$ cat config.mk
export PLATFORM = asap7
export DESIGN_NAME = inst_queue_flat
export DESIGN_NICKNAME = d
export VERILOG_FILES = /design/src/rtl/inst_queue_pkg.sv /design/src/rtl/inst_queue_if.sv /design/src/rtl/inst_queue.sv /design/src/flat_wrapper.sv
export SDC_FILE = /design/constraint.sdc
export NUM_CORES = 1
export LEC_CHECK = 0
export ABC_AREA = 1
export BUFFER_PORTS_ARGS = -buffer_cell BUFx2_ASAP7_75t_R
export CAP_MARGIN = 20
export CORE_MARGIN = 1
export CORE_UTILIZATION = 63
export CORNER = BC
export CTS_CLUSTER_SIZE = 10
export DETAILED_ROUTE_END_ITERATION = 8
export GPL_TIMING_DRIVEN = 0
export PLACE_DENSITY = 0.89
export SLEW_MARGIN = 5
export SYNTH_ARGS = -nofsm -noshare
export SYNTH_HDL_FRONTEND = slang
export SYNTH_SLANG_ARGS = --single-unit
$ cat constraint.sdc
# times in ps, capacitances in fF
create_clock -name clk_in -period 355 [get_ports clk_in]
set_clock_uncertainty 10 [all_clocks]
set_input_delay 53.25 -clock clk_in [delete_from_list [all_inputs] [get_ports clk_in]]
set_output_delay 53.25 -clock clk_in [all_outputs]
set_load 0.5 [all_outputs]
$ cat src/rtl/inst_queue_pkg.sv
// ----------------------------------------------------------------------------
// inst_queue_pkg
//   Shared types for the instruction queue that sits between instruction
//   fetch and the decoder.
//   Contents:
//     ID_W, PC_W      instruction word width and program-counter width
//     entry_t         one queue slot: {inst, pc}
//     upd_e           kind of pointer/count update applied at a clock edge
//     classify_update priority encoder that selects the upd_e for an edge
// ----------------------------------------------------------------------------
package inst_queue_pkg;

    localparam int ID_W = 32;
    localparam int PC_W = 32;

    typedef struct packed {
        logic [ID_W-1:0] inst;
        logic [PC_W-1:0] pc;
    } entry_t;

    typedef enum logic [2:0] {
        UPD_HOLD,   // nothing moves
        UPD_CLEAR,  // flush: head = tail = count = 0
        UPD_PUSH,   // enqueue only
        UPD_POP,    // dequeue only
        UPD_BOTH    // enqueue and dequeue in the same cycle
    } upd_e;

    // Flushes outrank normal traffic. A ROB flush always wins; a decoder
    // redirect only takes effect on a cycle where the head is really
    // consumed, because the JAL it refers to is that head entry.
    function automatic upd_e classify_update(
        input logic rdy,
        input logic rob_flush,
        input logic jal_flush,
        input logic push,
        input logic pop
    );
        upd_e kind;
        kind = UPD_HOLD;
        if (!rdy)               kind = UPD_HOLD;
        else if (rob_flush)     kind = UPD_CLEAR;
        else if (jal_flush)     kind = UPD_CLEAR;
        else if (push && pop)   kind = UPD_BOTH;
        else if (push)          kind = UPD_PUSH;
        else if (pop)           kind = UPD_POP;
        return kind;
    endfunction

endpackage : inst_queue_pkg

$ cat src/rtl/inst_queue_if.sv
// ----------------------------------------------------------------------------
// inst_queue_if
//   Bundles every non-clock/reset signal of the instruction queue.
//   Modports:
//     master  the surrounding core (IF, decoder, dispatcher, ROB)
//     slave   the instruction queue itself
//   Signals:
//     if_instqueue_en_in             IF presents a fetched instruction
//     if_instqueue_inst_in           fetched instruction word
//     if_instqueue_pc_in             pc of the fetched instruction
//     instqueue_if_full_out          queue full; IF must not push
//     instqueue_decoder_en_out       head entry valid and consumed this cycle
//     instqueue_decoder_inst_out     head instruction word (show-ahead)
//     instqueue_decoder_pc_out       head pc (show-ahead)
//     decoder_instqueue_rst_in       decoder saw JAL in head; drop younger
//     dispatcher_instqueue_stall_in  downstream back-pressure; hold head
//     rob_instqueue_rst_in           mispredict/exception flush
// ----------------------------------------------------------------------------
interface inst_queue_if;
    import inst_queue_pkg::*;

    logic            if_instqueue_en_in;
    logic [ID_W-1:0] if_instqueue_inst_in;
    logic [PC_W-1:0] if_instqueue_pc_in;
    logic            instqueue_if_full_out;
    logic            instqueue_decoder_en_out;
    logic [ID_W-1:0] instqueue_decoder_inst_out;
    logic [PC_W-1:0] instqueue_decoder_pc_out;
    logic            decoder_instqueue_rst_in;
    logic            dispatcher_instqueue_stall_in;
    logic            rob_instqueue_rst_in;

    modport master (
        output if_instqueue_en_in,
        output if_instqueue_inst_in,
        output if_instqueue_pc_in,
        input  instqueue_if_full_out,
        input  instqueue_decoder_en_out,
        input  instqueue_decoder_inst_out,
        input  instqueue_decoder_pc_out,
        output decoder_instqueue_rst_in,
        output dispatcher_instqueue_stall_in,
        output rob_instqueue_rst_in
    );

    modport slave (
        input  if_instqueue_en_in,
        input  if_instqueue_inst_in,
        input  if_instqueue_pc_in,
        output instqueue_if_full_out,
        output instqueue_decoder_en_out,
        output instqueue_decoder_inst_out,
        output instqueue_decoder_pc_out,
        input  decoder_instqueue_rst_in,
        input  dispatcher_instqueue_stall_in,
        input  rob_instqueue_rst_in
    );

endinterface : inst_queue_if

$ cat src/rtl/inst_queue.sv
// ----------------------------------------------------------------------------
// inst_queue
//   Circular instruction buffer between instruction fetch and the decoder.
//   Accepts one {inst, pc} per cycle from IF and presents the oldest entry to
//   the decoder (show-ahead). Holds on dispatcher back-pressure and flushes on
//   a decoder JAL redirect or a ROB mispredict.
//   Parameters:
//     DEPTH   number of entries (power of two, >= 2)
//     ADDR_W  log2(DEPTH); pointer width, count is ADDR_W+1 bits
//   Ports:
//     clk_in  clock, all state changes on the rising edge
//     rst_in  synchronous active-high reset, highest priority
//     rdy_in  global ready; low freezes all state
//     q       inst_queue_if.slave (IF / decoder / dispatcher / ROB signals)
// ----------------------------------------------------------------------------
module inst_queue
    import inst_queue_pkg::*;
#(
    parameter int DEPTH  = 16,
    parameter int ADDR_W = 4
) (
    input  logic         clk_in,
    input  logic         rst_in,
    input  logic         rdy_in,
    inst_queue_if.slave  q
);

    localparam logic [ADDR_W:0]   FULL_COUNT = (ADDR_W+1)'(DEPTH);
    localparam logic [ADDR_W:0]   CNT_ONE    = (ADDR_W+1)'(1);
    localparam logic [ADDR_W-1:0] PTR_ONE    = ADDR_W'(1);

    entry_t            storage_q [DEPTH];
    logic [ADDR_W-1:0] head_q,  head_d;
    logic [ADDR_W-1:0] tail_q,  tail_d;
    logic [ADDR_W:0]   count_q, count_d;

    logic   full;
    logic   nonempty;
    logic   pop;
    logic   push;
    logic   jal_flush;
    upd_e   upd;
    entry_t wr_entry;

    // ------------------------------------------------------------------
    // Handshake decode
    // ------------------------------------------------------------------
    assign full     = (count_q == FULL_COUNT);
    assign nonempty = (count_q != '0);

    // The decoder's redirect is computed from en_out, so pop must never
    // look at decoder_instqueue_rst_in or a combinational loop forms.
    assign pop = !rst_in && rdy_in && nonempty
              && !q.dispatcher_instqueue_stall_in
              && !q.rob_instqueue_rst_in;

    // A push into a full queue is still legal when the head leaves in the
    // same cycle; otherwise it is an IF protocol violation and is dropped.
    assign push = !rst_in && rdy_in && q.if_instqueue_en_in && (!full || pop);

    assign jal_flush = pop && q.decoder_instqueue_rst_in;

    assign upd = classify_update(rdy_in, q.rob_instqueue_rst_in,
                                 jal_flush, push, pop);

    assign wr_entry = '{inst: q.if_instqueue_inst_in,
                        pc:   q.if_instqueue_pc_in};

    // ------------------------------------------------------------------
    // Pointer / count next state
    // ------------------------------------------------------------------
    // NOTE: every variable written here gets a default first so no latch
    // is inferred for update kinds that leave it untouched.
    always_comb begin
        head_d  = head_q;
        tail_d  = tail_q;
        count_d = count_q;
        case (upd)
            UPD_CLEAR: begin
                head_d  = '0;
                tail_d  = '0;
                count_d = '0;
            end
            UPD_PUSH: begin
                tail_d  = tail_q + PTR_ONE;
                count_d = count_q + CNT_ONE;
            end
            UPD_POP: begin
                head_d  = head_q + PTR_ONE;
                count_d = count_q - CNT_ONE;
            end
            UPD_BOTH: begin
                head_d  = head_q + PTR_ONE;
                tail_d  = tail_q + PTR_ONE;
            end
            default: ;
        endcase
    end

    // NOTE: sequential state uses non-blocking assignments so every
    // register samples the pre-edge values of its neighbours.
    always_ff @(posedge clk_in) begin
        if (rst_in) begin
            head_q  <= '0;
            tail_q  <= '0;
            count_q <= '0;
        end else begin
            head_q  <= head_d;
            tail_q  <= tail_d;
            count_q <= count_d;
        end
    end

    // NOTE: the storage array is deliberately not reset; validity is
    // tracked by count_q alone, so stale slots are never observed.
    // Writes that coincide with a flush land in a slot that the cleared
    // pointers immediately treat as free.
    always_ff @(posedge clk_in) begin
        if (push) begin
            storage_q[tail_q] <= wr_entry;
        end
    end

    // ------------------------------------------------------------------
    // Outputs
    // ------------------------------------------------------------------
    assign q.instqueue_decoder_en_out   = pop;
    assign q.instqueue_decoder_inst_out = storage_q[head_q].inst;
    assign q.instqueue_decoder_pc_out   = storage_q[head_q].pc;
    assign q.instqueue_if_full_out      = !rst_in && full;

endmodule : inst_queue

$ cat src/flat_wrapper.sv
// flat-port wrapper written by rule: the top's interface ports become plain ports
module inst_queue_flat import inst_queue_pkg::*;
#(
    parameter int DEPTH  = 16,
    parameter int ADDR_W = 4
)
  (clk_in, rst_in, rdy_in, q_if_instqueue_en_in, q_if_instqueue_inst_in, q_if_instqueue_pc_in, q_instqueue_if_full_out, q_instqueue_decoder_en_out, q_instqueue_decoder_inst_out, q_instqueue_decoder_pc_out, q_decoder_instqueue_rst_in, q_dispatcher_instqueue_stall_in, q_rob_instqueue_rst_in);
  inst_queue_if q_i ();
  input  logic clk_in;
  input  logic rst_in;
  input  logic rdy_in;
  input wire logic [$bits(q_i.if_instqueue_en_in)-1:0] q_if_instqueue_en_in;
  input wire logic [$bits(q_i.if_instqueue_inst_in)-1:0] q_if_instqueue_inst_in;
  input wire logic [$bits(q_i.if_instqueue_pc_in)-1:0] q_if_instqueue_pc_in;
  output wire logic [$bits(q_i.instqueue_if_full_out)-1:0] q_instqueue_if_full_out;
  output wire logic [$bits(q_i.instqueue_decoder_en_out)-1:0] q_instqueue_decoder_en_out;
  output wire logic [$bits(q_i.instqueue_decoder_inst_out)-1:0] q_instqueue_decoder_inst_out;
  output wire logic [$bits(q_i.instqueue_decoder_pc_out)-1:0] q_instqueue_decoder_pc_out;
  input wire logic [$bits(q_i.decoder_instqueue_rst_in)-1:0] q_decoder_instqueue_rst_in;
  input wire logic [$bits(q_i.dispatcher_instqueue_stall_in)-1:0] q_dispatcher_instqueue_stall_in;
  input wire logic [$bits(q_i.rob_instqueue_rst_in)-1:0] q_rob_instqueue_rst_in;
  assign q_i.if_instqueue_en_in = q_if_instqueue_en_in;
  assign q_i.if_instqueue_inst_in = q_if_instqueue_inst_in;
  assign q_i.if_instqueue_pc_in = q_if_instqueue_pc_in;
  assign q_instqueue_if_full_out = q_i.instqueue_if_full_out;
  assign q_instqueue_decoder_en_out = q_i.instqueue_decoder_en_out;
  assign q_instqueue_decoder_inst_out = q_i.instqueue_decoder_inst_out;
  assign q_instqueue_decoder_pc_out = q_i.instqueue_decoder_pc_out;
  assign q_i.decoder_instqueue_rst_in = q_decoder_instqueue_rst_in;
  assign q_i.dispatcher_instqueue_stall_in = q_dispatcher_instqueue_stall_in;
  assign q_i.rob_instqueue_rst_in = q_rob_instqueue_rst_in;
  inst_queue #(.DEPTH(DEPTH), .ADDR_W(ADDR_W)) u_core (.clk_in(clk_in), .rst_in(rst_in), .rdy_in(rdy_in), .q(q_i));
endmodule
$ cat asap7_excerpts/config.mk
# Excerpt of asap7/config.mk
# A value set with ?= is a default, which the design's own settings replace.
export DONT_USE_CELLS          = *x1p*_ASAP7* *xp*_ASAP7*
export DONT_USE_CELLS          += SDF* ICG*
export MIN_ROUTING_LAYER       ?= M2
export MIN_CLK_ROUTING_LAYER   ?= M4
export MAX_ROUTING_LAYER       ?= M7
$ cat asap7_excerpts/tech.lef
# Excerpt of asap7/lef/asap7_tech_1x_201209.lef
LAYER M1
  TYPE ROUTING ;
  DIRECTION VERTICAL ;
  PITCH 0.036 ;
  WIDTH 0.018 ;
END M1
LAYER M2
  TYPE ROUTING ;
  DIRECTION HORIZONTAL ;
  WIDTH 0.018 ;
  PITCH 0.045 0.036 ;
END M2
LAYER M3
  TYPE ROUTING ;
  DIRECTION VERTICAL ;
  PITCH 0.036 ;
  WIDTH 0.018 ;
END M3
LAYER M4
  TYPE ROUTING ;
  DIRECTION HORIZONTAL ;
  PITCH 0.048 ;
  WIDTH 0.024 ;
END M4
LAYER M5
  TYPE ROUTING ;
  DIRECTION VERTICAL ;
  PITCH 0.048 ;
  WIDTH 0.024 ;
END M5
LAYER M6
  TYPE ROUTING ;
  DIRECTION HORIZONTAL ;
  PITCH 0.064 ;
  WIDTH 0.032 ;
END M6
LAYER M7
  TYPE ROUTING ;
  DIRECTION VERTICAL ;
  PITCH 0.064 ;
  WIDTH 0.032 ;
  TYPE ROUTING ;
  DIRECTION VERTICAL ;
END M7
# Excerpt of asap7/lef/asap7sc7p5t_28_R_1x_220121a.lef
SITE asap7sc7p5t
  CLASS CORE ;
  SIZE 0.054 BY 0.270 ;
END asap7sc7p5t
$ cat asap7_excerpts/setRC.tcl
# Excerpt of asap7/setRC.tcl
# Resistance in kohm and capacitance in fF, per um of wire. Final timing uses extracted values instead.
set_layer_rc -layer M2 -resistance 4.62311E-02 -capacitance 1.84542E-01
set_layer_rc -layer M3 -resistance 3.63251E-02 -capacitance 1.53955E-01
set_layer_rc -layer M4 -resistance 2.03083E-02 -capacitance 1.89434E-01
set_layer_rc -layer M5 -resistance 1.93005E-02 -capacitance 1.71593E-01
set_layer_rc -layer M6 -resistance 1.18619E-02 -capacitance 1.76146E-01
set_layer_rc -layer M7 -resistance 1.25311E-02 -capacitance 1.47030E-01
set_wire_rc -signal -resistance 3.23151E-02 -capacitance 1.73323E-01
set_wire_rc -clock -resistance 5.13971E-02 -capacitance 1.44549E-01
$ cat asap7_excerpts/cells.lib
/* An excerpt, not the whole library; the values are those that the flow read. Cells: for some kinds
   of gate, the type with the most instances after synthesis. It also covers part of the worst setup
   path after synthesis. Delay tables are given for some arcs of that path, cut to the rows and
   columns near its slews and loads. Of an arc's conditions, only those that set its delay on the
   path are kept. Further tables are examples, with their first few index points only. All files
   have the units and conditions of the first. Everything else is left out. */
/* asap7/lib/NLDM/asap7sc7p5t_AO_RVT_FF_nldm_211120.lib.gz */
library (asap7sc7p5t_AO_RVT_FF_nldm_211120) {
  delay_model : table_lookup;
  capacitive_load_unit (1,ff);
  leakage_power_unit : "1pW";
  time_unit : "1ps";
  voltage_unit : "1V";
  nom_temperature : 0;
  nom_voltage : 0.77;
  operating_conditions (PVT_0P77V_0C) {
    process : 1;
    temperature : 0;
    voltage : 0.77;
  }
  lu_table_template (delay_template_7x7_x1) {
    variable_1 : input_net_transition;
    variable_2 : total_output_net_capacitance;
  }
  cell (AO21x1_ASAP7_75t_R) {
    area : 0.08748;
    leakage_power () {
      value : 82.0151;
    }
    pin (Y) {
      direction : output;
      function : "(A1 * A2) + (B)";
    }
    pin (A1) {
      direction : input;
      capacitance : 0.620008;
      rise_capacitance : 0.620008;
      fall_capacitance : 0.611597;
    }
    pin (A2) {
      direction : input;
      capacitance : 0.634173;
      rise_capacitance : 0.634173;
      fall_capacitance : 0.634001;
    }
    pin (B) {
      direction : input;
      capacitance : 0.634463;
      rise_capacitance : 0.626818;
      fall_capacitance : 0.634463;
    }
  }
  cell (AOI21x1_ASAP7_75t_R) {
    area : 0.11664;
    pin (Y) {
      direction : output;
      function : "(!A1 * !B) + (!A2 * !B)";
      timing () {
        related_pin : "B";
        timing_sense : negative_unate;
        timing_type : combinational;
        when : "(A1 * !A2)";
        cell_fall (delay_template_7x7_x1) {
          index_1 ("5, 10, 20, 40");
          index_2 ("5.76, 11.52");
          values ( \
            "14.3432, 24.3733", \
            "15.9704, 26.0171", \
            "19.081, 29.1646", \
            "24.6527, 35.6503" \
          );
        }
      }
    }
    pin (A1) {
      direction : input;
      capacitance : 1.23979;
      rise_capacitance : 1.22328;
      fall_capacitance : 1.23979;
    }
    pin (A2) {
      direction : input;
      capacitance : 1.08977;
      rise_capacitance : 1.08884;
      fall_capacitance : 1.08977;
    }
    pin (B) {
      direction : input;
      capacitance : 1.24162;
      rise_capacitance : 1.24162;
      fall_capacitance : 1.23913;
    }
  }
}
/* asap7/lib/NLDM/asap7sc7p5t_INVBUF_RVT_FF_nldm_220122.lib.gz */
library (asap7sc7p5t_INVBUF_RVT_FF_nldm_211120) {
  cell (BUFx2_ASAP7_75t_R) {
    area : 0.0729;
    leakage_power () {
      value : 86.9786;
    }
    pin (Y) {
      direction : output;
      function : "A";
    }
    pin (A) {
      direction : input;
      capacitance : 0.577042;
      rise_capacitance : 0.577042;
      fall_capacitance : 0.576706;
    }
  }
}
/* asap7/lib/NLDM/asap7sc7p5t_OA_RVT_FF_nldm_211120.lib.gz */
library (asap7sc7p5t_OA_RVT_FF_nldm_211120) {
  lu_table_template (delay_template_7x7_x1) {
    variable_1 : input_net_transition;
    variable_2 : total_output_net_capacitance;
  }
  cell (OA21x2_ASAP7_75t_R) {
    area : 0.10206;
    leakage_power () {
      value : 118.393;
    }
    pin (Y) {
      direction : output;
      function : "(A1 * B) + (A2 * B)";
      timing () {
        related_pin : "A2";
        timing_sense : positive_unate;
        timing_type : combinational;
        cell_rise (delay_template_7x7_x1) {
          index_1 ("5, 10, 20");
          index_2 ("1.44, 2.88");
          values ( \
            "15.2143, 17.7537", \
            "16.5926, 19.1316", \
            "19.3188, 21.8512" \
          );
        }
      }
    }
    pin (A1) {
      direction : input;
      capacitance : 0.618357;
      rise_capacitance : 0.61012;
      fall_capacitance : 0.618357;
    }
    pin (A2) {
      direction : input;
      capacitance : 0.64849;
      rise_capacitance : 0.64849;
      fall_capacitance : 0.648421;
    }
    pin (B) {
      direction : input;
      capacitance : 0.636321;
      rise_capacitance : 0.636321;
      fall_capacitance : 0.629252;
    }
  }
}
/* asap7/lib/NLDM/asap7sc7p5t_SIMPLE_RVT_FF_nldm_211120.lib.gz */
library (asap7sc7p5t_SIMPLE_RVT_FF_nldm_250407) {
  lu_table_template (delay_template_7x7) {
    variable_1 : input_net_transition;
    variable_2 : total_output_net_capacitance;
  }
  cell (FAx1_ASAP7_75t_R) {
    area : 0.20412;
    pin (CON) {
      direction : output;
      function : "(!A * !B) + (!A * !CI) + (!B * !CI)";
      timing () {
        related_pin : "B";
        timing_sense : negative_unate;
        timing_type : combinational;
        when : "(!A * CI)";
        cell_rise (delay_template_7x7) {
          index_1 ("40, 80, 160");
          index_2 ("0.72, 1.44");
          values ( \
            "24.4961, 29.095", \
            "31.6941, 37.6216", \
            "41.9526, 49.5705" \
          );
        }
      }
    }
    pin (SN) {
      direction : output;
      function : "(A * B * !CI) + (A * !B * CI) + (!A * B * CI) + (!A * !B * !CI)";
    }
    pin (A) {
      direction : input;
      capacitance : 2.04328;
      rise_capacitance : 2.04328;
      fall_capacitance : 2.0414;
    }
    pin (B) {
      direction : input;
      capacitance : 2.24198;
      rise_capacitance : 2.23871;
      fall_capacitance : 2.24198;
    }
    pin (CI) {
      direction : input;
      capacitance : 1.65129;
      rise_capacitance : 1.64904;
      fall_capacitance : 1.65129;
    }
  }
  cell (NAND2x1_ASAP7_75t_R) {
    area : 0.08748;
    cell_leakage_power : 73.0228;
    leakage_power () {
      value : 73.0228;
    }
    pin (Y) {
      direction : output;
      function : "(!A) + (!B)";
      timing () {
        related_pin : "B";
        timing_sense : negative_unate;
        timing_type : combinational;
        cell_rise (delay_template_7x7) {
          index_1 ("5, 10, 20, 40");
          index_2 ("0.72, 1.44");
          values ( \
            "6.22961, 8.31209", \
            "7.80387, 9.91639", \
            "10.0462, 12.84", \
            "13.3297, 16.99" \
          );
        }
      }
    }
    pin (A) {
      direction : input;
      capacitance : 1.07898;
      rise_capacitance : 1.07898;
      fall_capacitance : 1.04531;
    }
    pin (B) {
      direction : input;
      capacitance : 1.08055;
      rise_capacitance : 1.07894;
      fall_capacitance : 1.08055;
    }
  }
}
/* asap7/lib/NLDM/asap7sc7p5t_SEQ_RVT_FF_nldm_220123.lib */
library (asap7sc7p5t_SEQ_RVT_FF_nldm_220123) {
  power_lut_template (passive_power_template_7x1) {
    variable_1 : input_transition_time;
  }
  cell (DFFHQNx1_ASAP7_75t_R) {
    area : 0.2916;
    leakage_power () {
      value : 150.698;
    }
    pin (QN) {
      direction : output;
      function : "IQN";
    }
    pin (CLK) {
      direction : input;
      capacitance : 0.52201;
      rise_capacitance : 0.517449;
      fall_capacitance : 0.52201;
      internal_power () {
        when : "(!D * !QN)";
        fall_power (passive_power_template_7x1) {
          index_1 ("5, 10, 20");
          values ( \
            "0.729938, 0.724046, 0.718802" \
          );
        }
      }
    }
    pin (D) {
      direction : input;
      capacitance : 0.62135;
      rise_capacitance : 0.62135;
      fall_capacitance : 0.619256;
    }
    ff (IQN,IQNN) {
      clocked_on : "CLK";
      next_state : "!D";
    }
  }
}
[Cells and area after synthesis, for the excerpt's cell types]
Instances and area
  AO21x1: count 1164, area 101.827 um^2
  NAND2x1: count 1062, area 92.904 um^2
  DFFHQNx1: count 1041, area 303.556 um^2
  OA21x2: count 1028, area 104.918 um^2
  BUFx2: count 274, area 19.975 um^2
  AOI21x1: count 15, area 1.750 um^2
  FAx1: count 2, area 0.408 um^2
  types not in the excerpt (24): count 615, area 82.727 um^2
  total: count 5201, area 708.063 um^2

[Worst setup path after synthesis, arc by arc]
No wires, ideal clock.
Launch
  path type: input to register
  arrival at the input port: 53.2 ps
Arcs
  BUFx12f: pins A to Y, edge in and out rise to rise, input slew 0.0 ps, fanout 9, output load 12.17 fF, arc delay 12.3 ps, output arrival 65.5 ps
  NOR2x1: pins A to Y, edge in and out rise to fall, input slew 10.7 ps, fanout 1, output load 1.08 fF, arc delay 9.6 ps, output arrival 75.1 ps
  NAND2x1: pins B to Y, edge in and out fall to rise, input slew 10.6 ps, fanout 1, output load 1.24 fF, arc delay 9.5 ps, output arrival 84.6 ps
  AOI21x1: pins B to Y, edge in and out rise to fall, input slew 15.0 ps, fanout 5, output load 6.17 fF, arc delay 18.3 ps, output arrival 102.9 ps
  NAND3x2: pins A to Y, edge in and out fall to rise, input slew 34.8 ps, fanout 5, output load 5.70 fF, arc delay 22.7 ps, output arrival 125.5 ps
  FAx1: pins CI to CON, edge in and out rise to fall, input slew 27.5 ps, fanout 3, output load 3.96 fF, arc delay 31.2 ps, output arrival 156.8 ps
  FAx1: pins B to CON, edge in and out fall to rise, input slew 48.2 ps, fanout 1, output load 1.01 fF, arc delay 28.0 ps, output arrival 184.7 ps
  XNOR2x2: pins B to Y, edge in and out rise to rise, input slew 35.5 ps, fanout 1, output load 1.08 fF, arc delay 26.6 ps, output arrival 211.3 ps
  XNOR2x2: pins A to Y, edge in and out rise to fall, input slew 8.5 ps, fanout 1, output load 1.10 fF, arc delay 24.8 ps, output arrival 236.1 ps
  NOR2x1: pins B to Y, edge in and out fall to rise, input slew 7.9 ps, fanout 1, output load 0.65 fF, arc delay 6.6 ps, output arrival 242.7 ps
  OA21x2: pins A2 to Y, edge in and out rise to rise, input slew 13.0 ps, fanout 1, output load 0.62 fF, arc delay 16.0 ps, output arrival 258.6 ps
At the end point
  arrival time: 258.6 ps
  data required time: 330.0 ps
  path slack: 71.3 ps

==> Flow_metrics.wiki <==
{| class="wikitable"
! Metric !! Value
|-
| Run status || finished, violations left
|-
| Violations in the final reports || setup timing
|-
| Final Cycle Share || 107%
|-
| Slowest CP cell || DFFHQNx2_ASAP7_75t_R
|-
| CP startpoint kind || register
|-
| Share of async-settable or async-resettable flops after synthesis || 0%
|-
| Critical path, cell by cell || BUFx6f > BUFx4f > BUFx4f > AO21x1 > AO21x1 > AND3x1 > OAI22x1 > BUFx2
|-
| Post-DR vias/cell || between 9 and 10
|-
| Leakage power || about 650 nW
|-
| Worst setup margin || -24.9 ps
|-
| Number of flip-flops and latches in the synthesized netlist || 1041
|-
| CTS Root Cell || BUFx8_ASAP7_75t_R
|-
| Final GP Congestion || 0.667
|-
| Clock buffer count from CTS || 114
|-
| Deepest clock path buffer count || 3
|-
| Slew at the pin with the worst max-slew slack || 91.0 ps
|-
| Clock sinks || approximately 1000
|-
| Biggest cell delay along the critical path || 50 ps
|-
| Setup repair after global routing missed its margin || true
|-
| Yosys warning total || 1
|-
| Worst Setup End Kind || primary output
|-
| Seq/Total Area, Yosys || 42.9%
|-
| All-Layer GR Usage || between 20 and 25%
|-
| Residual antenna-violating net count after detailed routing || 0
|-
| Relative slew slack || 71.6%
|-
| Clock tree from TritonCTS || built
|-
| Fraction of synthesized cell area taken by the top area cell type || between 40% and 50%
|-
| Max Freq || 2630 MHz
|-
| Net count of the mapped netlist || approximately 5300
|-
| Max_cap viols || 0
|-
| Total placed cells including tap cells || 5644
|-
| Synthesized instance count || roughly 5200
|-
| Top post-synthesis cells by area || DFFHQNx1_ASAP7_75t_R, OA21x2_ASAP7_75t_R, AO21x1_ASAP7_75t_R
|-
| Number of vias after detailed routing || 55300
|-
| Critical setup path kind || reg -> out
|-
| Pre-Repair DR Iteration Count || 5
|-
| Final min period || 380 ps
|-
| Arrival time at the worst endpoint || between 300 and 400 ps
|-
| Highest fanout seen on the critical path || 10
|-
| Global-route wire length before repair || 31800 µm
|-
| Fin cells || 5968
|-
| Via count of the first global-routing pass || 47300
|-
| Post-synth design cell area || 708 µm²
|-
| Die X || 35.5 µm
|-
| Number of DRC violations after detailed routing || 0
|-
| Ant diodes || 0
|-
| Area of all placed cells without fillers || 788 µm²
|-
| Final setup fails || 64
|-
| Most instantiated flip-flop cell in the synthesis netlist || DFFHQNx1_ASAP7_75t_R
|-
| Die height || 35.5 µm
|-
| Area Overhead vs Synth || 11.3%
|-
| Top cell types by occurrence after synthesis || AO21x1_ASAP7_75t_R, NAND2x1_ASAP7_75t_R, DFFHQNx1_ASAP7_75t_R
|-
| Pwr/cell area || 13400 nW/µm²
|-
| Share of layout cells above drive strength 1 || 37.7%
|-
| Average wire per standard cell || 3.92 µm
|-
| Total congestion overflow || 0
|-
| Pin count of the biggest net entering global routing || 15
|-
| Instance area at placement || 727 µm²
|-
| Pre-CTS WS || 21.5 ps
|-
| Worst min-delay path class || in -> reg
|-
| Number of primary I/O pins || 137
|-
| Average cell area after synthesis || 0.136 µm²
|-
| Cell type contributing the most total cell area after synthesis || DFFHQNx1_ASAP7_75t_R
|-
| DP HPWL || roughly 15000 µm
|-
| Violation count after the first detailed-route iteration || 1307
|-
| Final count of pins violating max slew || 0
|-
| Number of distinct library cells after synthesis || 31
|-
| Initial Utilization || between 60 and 70%
|-
| Required arrival time at the worst endpoint || 292 ps
|-
| Clock insertion delay at the later pin of the skew report || around 88 ps
|-
| # H-tree levels || 3
|-
| Net count reported at finish || around 5700
|-
| Post-detailed-routing wire length || around 23000 µm
|-
| Standard cell core area || 1110 µm²
|-
| Clock slew seen by the registers of the worst setup and hold paths || 9 ps
|-
| Number of rows created at floorplan || 123
|-
| Peak ir drop on the vdd network || 6.50 mV
|-
| Area of the die || 1260 µm²
|-
| Library cell with the highest instance count after synthesis || AO21x1_ASAP7_75t_R
|-
| Final hold viol count || 0
|-
| # port buffers || about 140
|}
==> kinds of logic (layout without fill, tap and decap cells) <==
group,count (synthesis),in the layout,synth area share (%)
compound gates,2294,2294,31.1
buf+inv,524,983,8.87
flops,1041,1041,42.9
xor+xnor,7,7,0.161
fa+ha+maj,2,2,0.0577
simple gates,1333,1333,16.9
==> final cells by class <==
cell class / instances / area (µm²)
plain buffers: 500 / 70.0
clock buffers: 117 / 36.0
clock inverters: 3 / 0.846
fillers: 5046 / 324
inverters: 24 / 1.30
multi-input cells: 3636 / 342
flip-flops and latches: 1041 / 304
well taps: 308 / 8.98
repair buffers: 338 / 25.3
repair inverters: 1 / 0.0729
==> worst max-delay path, delay by kind of cell (launching register included) <==
family,cells,cell delay [ps]
AND/OR/NAND/NOR,1,17
buffers and inverters,4,85
flip-flops,1,50
AO/OA/AOI/OAI,3,56
==> layout by cell type, fill, tap and decap left out, types with 2 or more instances in the layout <==
| cell type | count |
|---|---|
| OAI21x1_ASAP7_75t_R | 23 |
| BUFx6f_ASAP7_75t_R | 68 |
| NAND2x1_ASAP7_75t_R | 1062 |
| NOR3x1_ASAP7_75t_R | 2 |
| NAND3x1_ASAP7_75t_R | 15 |
| AND3x4_ASAP7_75t_R | 5 |
| AND2x2_ASAP7_75t_R | 109 |
| INVx2_ASAP7_75t_R | 2 |
| FAx1_ASAP7_75t_R | 2 |
| AO21x1_ASAP7_75t_R | 1163 |
| XNOR2x2_ASAP7_75t_R | 3 |
| BUFx12f_ASAP7_75t_R | 128 |
| OR2x2_ASAP7_75t_R | 2 |
| AND3x1_ASAP7_75t_R | 99 |
| NOR2x1_ASAP7_75t_R | 20 |
| BUFx8_ASAP7_75t_R | 9 |
| INVx5_ASAP7_75t_R | 3 |
| NAND2x2_ASAP7_75t_R | 17 |
| INVx1_ASAP7_75t_R | 18 |
| XOR2x2_ASAP7_75t_R | 3 |
| OA21x2_ASAP7_75t_R | 1028 |
| BUFx16f_ASAP7_75t_R | 107 |
| BUFx3_ASAP7_75t_R | 155 |
| BUFx4f_ASAP7_75t_R | 61 |
| BUFx2_ASAP7_75t_R | 426 |
| AOI21x1_ASAP7_75t_R | 15 |
| DFFHQNx2_ASAP7_75t_R | 2 |
| DFFHQNx1_ASAP7_75t_R | 1039 |
| OAI22x1_ASAP7_75t_R | 64 |
==> per-layer routing <==
layer / wire [µm] / GRT usage, % / up-vias
M1: - / - / 18500
M2: 6310 / 44.6 / 29200
M3: 10800 / 42.4 / 6608
M4: 4770 / 10.2 / 957
M5: 1300 / 7.80 / 89
M6: 86 / 0.302 / 12
M7: 63 / 0.412 / -
==> state kept, by name, summed over array words and instances (netlist names), named ones only <==
name              count
u_core.storage_q   1024
u_core.head_q         4
u_core.count_q        5
u_core.tail_q         4
==> path summary, 6_finish.rpt <==
path | from | slack [ps] | cells after the start | end
setup reg to reg | u_core.count_q[0] | 59 | 10 | u_core.count_q[3]
setup / recovery | register | -25 | 8 | q_instqueue_decoder_pc_out[26]
hold reg to reg | u_core.storage_q[3][52] | 35 | 2 | u_core.storage_q[3][52]
hold / removal | q_if_instqueue_inst_in[11] | 2 | 4 | u_core.storage_q[1][43]
==> power breakdown <==
| part | switching (mW) | internal (mW) | total, mW |
|---|---|---|---|
| sequential | 0.129 | 4.73 | 4.86 |
| clock | 1.83 | 2.90 | 4.73 |
| combinational | 0.376 | 0.560 | 0.937 |
| total | 2.33 | 8.19 | 10.5 |
==> timing repair <==
item | 4_1_cts | 5_1_grt
endpoints found under the hold margin | 447 | 0
pin swaps | 6 | 29
setup buffers | 0 | 1
endpoints found under the setup margin | 64 | 64
gates cloned | 4 | 3
hold buffers | 196 | 0
gates resized for setup | 267 | 99
==> metrics by stage <==
stage	total power, mW	util, %	setup TNS [ps]	hold WS [ps]
after floorplan	5.64	-	0	33.1
after global placement	5.83	65.4	0	33.8
after detailed placement	5.84	65.4	0	33.9
after CTS	10.4	70.5	-940	0.213
after global routing	10.6	70.8	-1298	0.122
final	10.5	70.8	-1158	2.18
Power figures use the tool's default switching activity.
